===== src/rtl/button_pkg.sv =====
// Shared definitions for the push-button front end: per-button FSM states,
// board button indices and the counter sizing helper.
package button_pkg;

  typedef enum logic [2:0] {
    IDLE     = 3'd0,
    PRESS_DB = 3'd1,
    HELD     = 3'd2,
    REPEAT   = 3'd3,
    REL_DB   = 3'd4
  } btn_state_e;

  localparam int BTN_LEFT    = 0;
  localparam int BTN_RIGHT   = 1;
  localparam int BTN_UP      = 2;
  localparam int BTN_DOWN    = 3;
  localparam int BTN_CONFIRM = 4;

  // The counter only ever needs to reach (largest ms parameter - 1).
  function automatic int cnt_width(input int a, input int b, input int c);
    int m;
    m = a;
    if (b > m) m = b;
    if (c > m) m = c;
    return (m <= 2) ? 1 : $clog2(m);
  endfunction

endpackage


===== src/rtl/btn_debounce_fsm.sv =====
// One conditioned button: debounce FSM with a shared tick-based counter,
// registered level and single-cycle press/release pulses, optional auto-repeat.
module btn_debounce_fsm
  import button_pkg::*;
#(
  parameter int DEBOUNCE_MS     = 20,
  parameter int REPEAT_DELAY_MS = 500,
  parameter int REPEAT_RATE_MS  = 150
) (
  input  logic clk,
  input  logic reset,
  input  logic tick_i,
  input  logic s_i,
  input  logic repeat_en_i,
  output logic level_o,
  output logic press_o,
  output logic release_o
);

  localparam int CW = cnt_width(DEBOUNCE_MS, REPEAT_DELAY_MS, REPEAT_RATE_MS);
  localparam logic [CW-1:0] DB_LAST = CW'(DEBOUNCE_MS - 1);
  localparam logic [CW-1:0] RD_LAST = CW'(REPEAT_DELAY_MS - 1);
  localparam logic [CW-1:0] RR_LAST = CW'(REPEAT_RATE_MS - 1);

  btn_state_e    state_q, state_d;
  logic [CW-1:0] cnt_q, cnt_d;
  logic          level_q, level_d;
  logic          press_q, press_d;
  logic          release_q, release_d;

  always_ff @(posedge clk or posedge reset) begin
    if (reset) begin
      state_q   <= IDLE;
      cnt_q     <= '0;
      level_q   <= 1'b0;
      press_q   <= 1'b0;
      release_q <= 1'b0;
    end else begin
      state_q   <= state_d;
      cnt_q     <= cnt_d;
      level_q   <= level_d;
      press_q   <= press_d;
      release_q <= release_d;
    end
  end

  always_comb begin
    state_d = state_q;
    cnt_d   = cnt_q;
    if (tick_i) begin
      case (state_q)
        IDLE: if (s_i) begin
          state_d = PRESS_DB;
          cnt_d   = '0;
        end
        PRESS_DB: begin
          if (!s_i)                  state_d = IDLE;
          else if (cnt_q == DB_LAST) begin state_d = HELD; cnt_d = '0; end
          else                       cnt_d = cnt_q + CW'(1);
        end
        // Without repeat_en the counter parks at RD_LAST, so enabling later repeats at once.
        HELD: begin
          if (!s_i) begin
            state_d = REL_DB;
            cnt_d   = '0;
          end else if (cnt_q == RD_LAST) begin
            if (repeat_en_i) begin state_d = REPEAT; cnt_d = '0; end
          end else begin
            cnt_d = cnt_q + CW'(1);
          end
        end
        REPEAT: begin
          if (!s_i)                  begin state_d = REL_DB; cnt_d = '0; end
          else if (cnt_q == RR_LAST) cnt_d = '0;
          else                       cnt_d = cnt_q + CW'(1);
        end
        REL_DB: begin
          if (s_i)                   begin state_d = HELD; cnt_d = '0; end
          else if (cnt_q == DB_LAST) state_d = IDLE;
          else                       cnt_d = cnt_q + CW'(1);
        end
        default: state_d = IDLE;
      endcase
    end
  end

  always_comb begin
    press_d   = 1'b0;
    release_d = 1'b0;
    level_d   = level_q;
    if (tick_i) begin
      case (state_q)
        PRESS_DB: if (s_i && cnt_q == DB_LAST) begin
          press_d = 1'b1;
          level_d = 1'b1;
        end
        HELD:     if (s_i && repeat_en_i && cnt_q == RD_LAST) press_d = 1'b1;
        REPEAT:   if (s_i && repeat_en_i && cnt_q == RR_LAST) press_d = 1'b1;
        REL_DB:   if (!s_i && cnt_q == DB_LAST) begin
          release_d = 1'b1;
          level_d   = 1'b0;
        end
        default: ;
      endcase
    end
  end

  assign level_o   = level_q;
  assign press_o   = press_q;
  assign release_o = release_q;

endmodule


===== src/rtl/button_conditioner.sv =====
// Board push-button front end: 2-flop synchronisers, a shared ms tick divider
// and one debounce FSM per button.
module button_conditioner
  import button_pkg::*;
#(
  parameter int N_BTN           = 5,
  parameter int TICK_DIV        = 100000,
  parameter int DEBOUNCE_MS     = 20,
  parameter int REPEAT_DELAY_MS = 500,
  parameter int REPEAT_RATE_MS  = 150
) (
  input  logic             clk,
  input  logic             reset,
  input  logic [N_BTN-1:0] btn_raw,
  input  logic [N_BTN-1:0] repeat_en,
  output logic [N_BTN-1:0] btn_level,
  output logic [N_BTN-1:0] btn_press,
  output logic [N_BTN-1:0] btn_release
);

  localparam int TW = (TICK_DIV <= 2) ? 1 : $clog2(TICK_DIV);

  logic [TW-1:0]    tick_cnt_q, tick_cnt_d;
  logic             tick;
  logic [N_BTN-1:0] sync1_q, sync2_q;

  assign tick       = (tick_cnt_q == TW'(TICK_DIV - 1));
  assign tick_cnt_d = tick ? '0 : tick_cnt_q + TW'(1);

  always_ff @(posedge clk or posedge reset) begin
    if (reset) begin
      tick_cnt_q <= '0;
      sync1_q    <= '0;
      sync2_q    <= '0;
    end else begin
      tick_cnt_q <= tick_cnt_d;
      sync1_q    <= btn_raw;
      sync2_q    <= sync1_q;
    end
  end

  for (genvar i = 0; i < N_BTN; i++) begin : g_btn
    btn_debounce_fsm #(
      .DEBOUNCE_MS    (DEBOUNCE_MS),
      .REPEAT_DELAY_MS(REPEAT_DELAY_MS),
      .REPEAT_RATE_MS (REPEAT_RATE_MS)
    ) u_fsm (
      .clk        (clk),
      .reset      (reset),
      .tick_i     (tick),
      .s_i        (sync2_q[i]),
      .repeat_en_i(repeat_en[i]),
      .level_o    (btn_level[i]),
      .press_o    (btn_press[i]),
      .release_o  (btn_release[i])
    );
  end

endmodule

===== config.mk =====
export PLATFORM = ihp-sg13g2
export DESIGN_NAME = button_conditioner
export DESIGN_NICKNAME = d
export VERILOG_FILES = /design/src/rtl/button_pkg.sv /design/src/rtl/btn_debounce_fsm.sv /design/src/rtl/button_conditioner.sv
export SDC_FILE = /design/constraint.sdc
export NUM_CORES = 1
export LEC_CHECK = 0
export ABC_CLOCK_PERIOD_IN_PS = 3300
export BUFFER_PORTS_ARGS = -buffer_cell sg13g2_buf_2
export CAP_MARGIN = 10
export CORE_ASPECT_RATIO = 1.1
export CORE_MARGIN = 22
export CORE_UTILIZATION = 52
export CTS_BUF_LIST = sg13g2_buf_4 sg13g2_buf_8
export DETAILED_ROUTE_END_ITERATION = 8
export PLACE_DENSITY = 0.77
export SYNTH_ARGS = -nofsm -noshare
export SYNTH_HDL_FRONTEND = slang
export SYNTH_SLANG_ARGS = --single-unit

===== constraint.sdc =====
create_clock -name clk -period 3.3 [get_ports clk]
set_input_delay 0.66 -clock clk [delete_from_list [all_inputs] [get_ports clk]]
set_output_delay 0.66 -clock clk [all_outputs]
set_load 0.02 [all_outputs]

Word-level counts from Yosys, hierarchy flattened
Cells that the tools add are included.
W data, S select, Z words.
{"block": "op_classes", "eq_ne": 91, "n_reduce_logical": 60, "add_sub_neg": 6, "mux": 161}
{"cell": "$mux W9", "n": 50}
{"cell": "$pmux W9 S5", "n": 5}
{"cell": "$mux W3", "n": 45}
{"cell": "$pmux W3 S5", "n": 5}
{"cell": "$add A9 B1 Y9 const B", "n": 5}
{"cell": "$eq A9 B5 Y1 const B", "n": 5}
{"cell": "$eq A9 B8 Y1 const B", "n": 5}
{"cell": "$eq A9 B9 Y1 const B", "n": 5}
{"cell": "$mux W1", "n": 45}
{"cell": "$ne A3 B2 Y1 const B", "n": 15}
{"cell": "$reduce_and A7 Y1", "n": 5}
{"cell": "$eq A3 B2 Y1 const B", "n": 10}
{"cell": "$ne A2 B2 Y1 const B", "n": 15}
{"cell": "$ne A3 B3 Y1 const B", "n": 10}
{"cell": "$reduce_and A6 Y1", "n": 5}
{"cell": "$logic_and A1 B1 Y1", "n": 25}
{"cell": "$reduce_bool A5 Y1", "n": 5}
{"cell": "$ne A2 B1 Y1 const B", "n": 10}
{"cell": "$ne A4 B4 Y1 const B", "n": 5}
{"cell": "$reduce_and A4 Y1", "n": 5}
{"cell": "$add A17 B1 Y17 const B", "n": 1}
{"cell": "$eq A17 B17 Y1 const B", "n": 1}
{"cell": "$mux W17", "n": 1}
{"cell": "$eq A3 B1 Y1 const B", "n": 5}
{"cell": "other kinds (6)", "n": 30}
{"block": "word_totals", "input_bits": 12, "reg_bits": 102, "output_inout_bits": 15, "word_cells": 346}

Depth between registers and ports, before layout
{"block": "logic_depth", "depth_word": 5, "depth_mapped": 9}

Cells and area by module
A second synthesis with hierarchy kept.
{"block": "unflattened", "hier_cells": 748, "hier_area_um2": 11433.9}
{"mod": "btn_debounce_fsm (g_btn[0].u_fsm ...)", "cells_each": 135, "area_each_um2": 1921.4, "n_inst": 3, "seq_area_each_um2": 734.8}
{"mod": "button_conditioner", "cells_each": 81, "area_each_um2": 1912.4, "n_inst": 1, "seq_area_each_um2": 1322.7}
{"mod": "btn_debounce_fsm (g_btn[4].u_fsm)", "cells_each": 135, "area_each_um2": 1886.9, "n_inst": 1, "seq_area_each_um2": 734.8}
{"mod": "btn_debounce_fsm (g_btn[3].u_fsm)", "cells_each": 127, "area_each_um2": 1870.5, "n_inst": 1, "seq_area_each_um2": 734.8}

Worst setup path after synthesis
No wires, ideal clock.
{"block": "synth_path", "path_kind": "input port to flip-flop", "from": "input port repeat_en[4]", "to": "register g_btn[4].u_fsm.cnt_q[0]", "required_ps": 3178, "slack_ps": 1801, "arrival_ps": 1378, "cell_stages": 6, "path_buffers": 1, "path_cell_list": "nor2_1 -> nor2b_1 -> a22oi_1 -> o21ai_1 -> buf_2 -> mux2_1"}
{"block": "synth_via", "elab_chain_len": 2}
{"element": "from (decl)", "line_no": "button_conditioner.sv:15", "text": "input logic [N_BTN-1:0] repeat_en,"}
{"element": "$ne A4 B4 Y1 (no line)"}
{"element": "$reduce_and A6 Y1 (no line)"}
{"element": "to (signal assigned)", "line_no": "btn_debounce_fsm.sv:40", "text": "cnt_q <= cnt_d;"}
{"element": "to (decl)", "line_no": "btn_debounce_fsm.sv:26", "text": "logic [CW-1:0] cnt_q, cnt_d;"}
No other way between the ends.
A chain may end at the register's enable or synchronous reset.

Worst setup path in the final report
{"block": "layout_path", "from": "register tick_cnt_q[15]", "to": "register g_btn[0].u_fsm.cnt_q[6]"}
{"block": "layout_via", "elab_chain_len": 2}
{"element": "from (decl)", "line_no": "button_conditioner.sv:23", "text": "logic [TW-1:0] tick_cnt_q, tick_cnt_d;"}
{"element": "from (signal assigned)", "line_no": "button_conditioner.sv:36", "text": "tick_cnt_q <= tick_cnt_d;"}
{"element": "$eq A17 B17 Y1", "line_no": "button_conditioner.sv:27", "text": "assign tick = (tick_cnt_q == TW'(TICK_DIV - 1));"}
{"element": "$reduce_and A6 Y1 (no line)"}
{"element": "to (signal assigned)", "line_no": "btn_debounce_fsm.sv:40"}
{"element": "to (decl)", "line_no": "btn_debounce_fsm.sv:26"}
No other way between the ends.

==> results.yml <==
die:
  io-pin-count: 27
  die_h_um: 202
  n_tap_cell: 0
  die_w_um: 187
  num_rows: 41
  die_area_um2: 37800
  core_um2: 22200
  start_util_pct: 53.0
sta:
  drv_fanout: 1
  finalHoldViolations: 0
  drv_slew: 0
  relSlewSlack_pct: 81.5
  setup_viol: 0
  worst_slew_pin_slew_ps: 464
  rsz0062_at_grt: "no"
  finalSetupTns_ps: 0
  worst_slack_ps: 1350
  max_freq_mhz: 514
  layout_min_cycle_time_ps: 1950
  skew_ps: 9.38
  fin_crit_sh_pct: 59.0
logic_synthesis:
  ys_seq_area_share_pct: 42.5
  ys.warnings.count: 1
  syn_avg_cell_area_um2: 14.4
  synth_top_flop_cell: "dfrbpq_1"
  ys_ff_latch: 102
  synthCells: 817
  syn-num-nets: 829
  ys_types: 34
  synth_area_um2: 11800
clocking:
  clock-sinks: 102
  clk_latency_ps: 240
  cts-root-buf: "buf_8"
  holdBufCountCts: 0
  cts_tree: "done"
  postCtsSetupBuffers: 0
  clk_pin_slew_worst_paths_ps: 30
  htreeDepth: 4
  cts_resized: 0
  numCtsBuffers: 17
  cts.path.max_buffers: 2
critical_path:
  reg2regPathDepth: 7
  path_cells: "nor2b_2 -> nand4_1 -> nor4_2 -> nand4_1 -> buf_1 -> or2_2 -> o21ai_1"
  start_kind: "flip-flop"
  worstPathRequired_ps: 3400
  arrival_ps: 2040
  crit_type: "flip-flop to flip-flop"
  crit_fanout: 8
  critPathSlowestCell: "nand4_1"
  slowest_delay_ps: 370
  crit_top_cell: "nand4_1"
  endpoint_kind: "flip-flop"
route:
  vias_per_cell: 6.94
  dr.pass1.iters: 4
  wl_per_cell_um: 24.3
  drt.antenna.violating_nets: 0
  dr_total_vias: 5805
  detail_route.iter0.violations: 447
  totalWireLength_um: 20300
  drc_errors: 0
power:
  p_leak_uw: 0.678
  fin_total_pwr_uw: 2360
  p_int_uw: 2030
  p_per_area_nw_per_um2: 195
  p_switching_uw: 334
  seqPwrFrac_pct: 69.0
  switching_share_pct: 14.1
  p_clk_share_pct: 28.8
  combPwrFrac_pct: 2.1
  ir_worst_vdd_uv: 2390
placed_design:
  routabilityCongestion: 0.486
  dp_slack_ps: 1370
  portBuffers: 26
  post-dp-hpwl_um: 15700
  dp.cells: 809
global_route:
  gr-total-overflow: 0
  grt.total_usage_pct: 7.23
  grt_max_degree: 17
  grt_pass1_wl_um: 33600
  antenna_found_initial: 0
  grt_pass1_vias: 5507
run_status:
  violations: "max-fanout violations"
  status: "finished with violations"
finish:
  layout_commonest_cell: "dfrbpq_1"
  post-route-util_pct: 54.7
  final_cell_mix: "102 x dfrbpq_1, 75 x o21ai_1, 71 x nand2_1, 70 x nor2_1, 47 x nand2b_1"
  fin_cells: 836
  drive_above_1_share_pct: 6.22
  area_growth_pct: 3.23
  diodes: 0
  nNetsFinal: 840
run:
  max_cap_violations: 0
worst_hold_path:
  whs_path_depth: 0
  hp-class: "flip-flop to flip-flop"
## cell usage after synthesis (10+ instances only)
cell | instances | area, um2
a22oi_1 | 14 | 152
nand3b_1 | 19 | 241
nor4_1 | 26 | 283
nor2_1 | 70 | 508
nand2_1 | 71 | 515
nor3_1 | 29 | 263
or4_1 | 14 | 203
nor2b_1 | 18 | 163
xnor2_1 | 18 | 261
buf_1 | 58 | 421
nand3_1 | 33 | 299
nand2b_1 | 47 | 426
buf_2 | 10 | 90.7
a21o_1 | 12 | 152
inv_1 | 31 | 169
a21oi_1 | 41 | 372
or3_1 | 15 | 191
or2_1 | 19 | 172
nand4_1 | 17 | 185
and2_1 | 29 | 263
dfrbpq_1 | 102 | 5000
o21ai_1 | 75 | 680
## logic make-up (layout without fill, tap and decap cells)
group	count (synthesis)	in the layout	synth area share, %
xor+xnor	27	27	3.34
simple gates	429	429	34.2
mux	6	6	0.926
compound gates	150	150	12.5
buf+inv	103	122	6.44
flops	102	102	42.5
## metal layers
layer	vias up	routed length, um	track usage, %
Metal5	-	2	0
Metal4	2	1100	0.222
Metal3	232	7930	9.85
Metal2	2653	11200	20.1
Metal1	2918	-	-
## worst max-delay path, delay by kind of cell (launching register included)
family | cells | cell delay [ps]
and+or+nand+nor | 5 | 1280
DFF | 1 | 210
buffers and inverters | 1 | 210
AOI/OAI and AO/OA | 1 | 90
## area by class of cell
type	instances	area [um2]
sequential	102	5000
inverter	31	169
timing repair buffer	64	512
fill	1265	10000
clock inverter	10	54.4
clock buffer	17	401
multi-input combinational	612	6000
## metrics by stage
step / hold WS, ps / cell area, um2
final: 196 / 12100
after floorplan: 184 / 11800
after CTS: 197 / 12100
after detailed placement: 187 / 11700
after global routing: 204 / 12100
after global placement: 187 / 11700
## state kept, by name (all words and copies together) (netlist names)
name / flops
tick_cnt_q: 17
sync2_q: 5
g_btn.u_fsm.state_q: 15
g_btn.u_fsm.level_o: 5
g_btn.u_fsm.cnt_q: 45
g_btn.u_fsm.release_o: 5
g_btn.u_fsm.press_o: 5
sync1_q: 5
## worst paths after layout
path	end	from	slack, ps
worst max register to register	g_btn[0].u_fsm.cnt_q[6]$_DFFE_PP0P_	tick_cnt_q[15]$_DFF_PP0_	1350
min in group asynchronous	tick_cnt_q[0]$_DFF_PP0_	reset	820
max in group asynchronous	g_btn[4].u_fsm.cnt_q[4]$_DFFE_PP0P_	reset	1700
worst min register to register	sync2_q[3]$_DFF_PP0_	sync1_q[3]$_DFF_PP0_	200
worst min-delay path	sync2_q[3]$_DFF_PP0_	sync1_q[3]$_DFF_PP0_	200
worst max-delay path	g_btn[0].u_fsm.cnt_q[6]$_DFFE_PP0P_	tick_cnt_q[15]$_DFF_PP0_	1350
## power by group through the flow
stage	registers, uW	logic (uW)	clock network, uW
2_1_floorplan	1650	32.8	0
3_3_place_gp	1650	48.8	0
3_5_place_dp	1650	50.3	0
4_1_cts	1630	50.6	699
5_1_grt	1630	56.6	742
6_report	1630	50.4	682
Note: power is estimated with default switching activity, not from simulation.
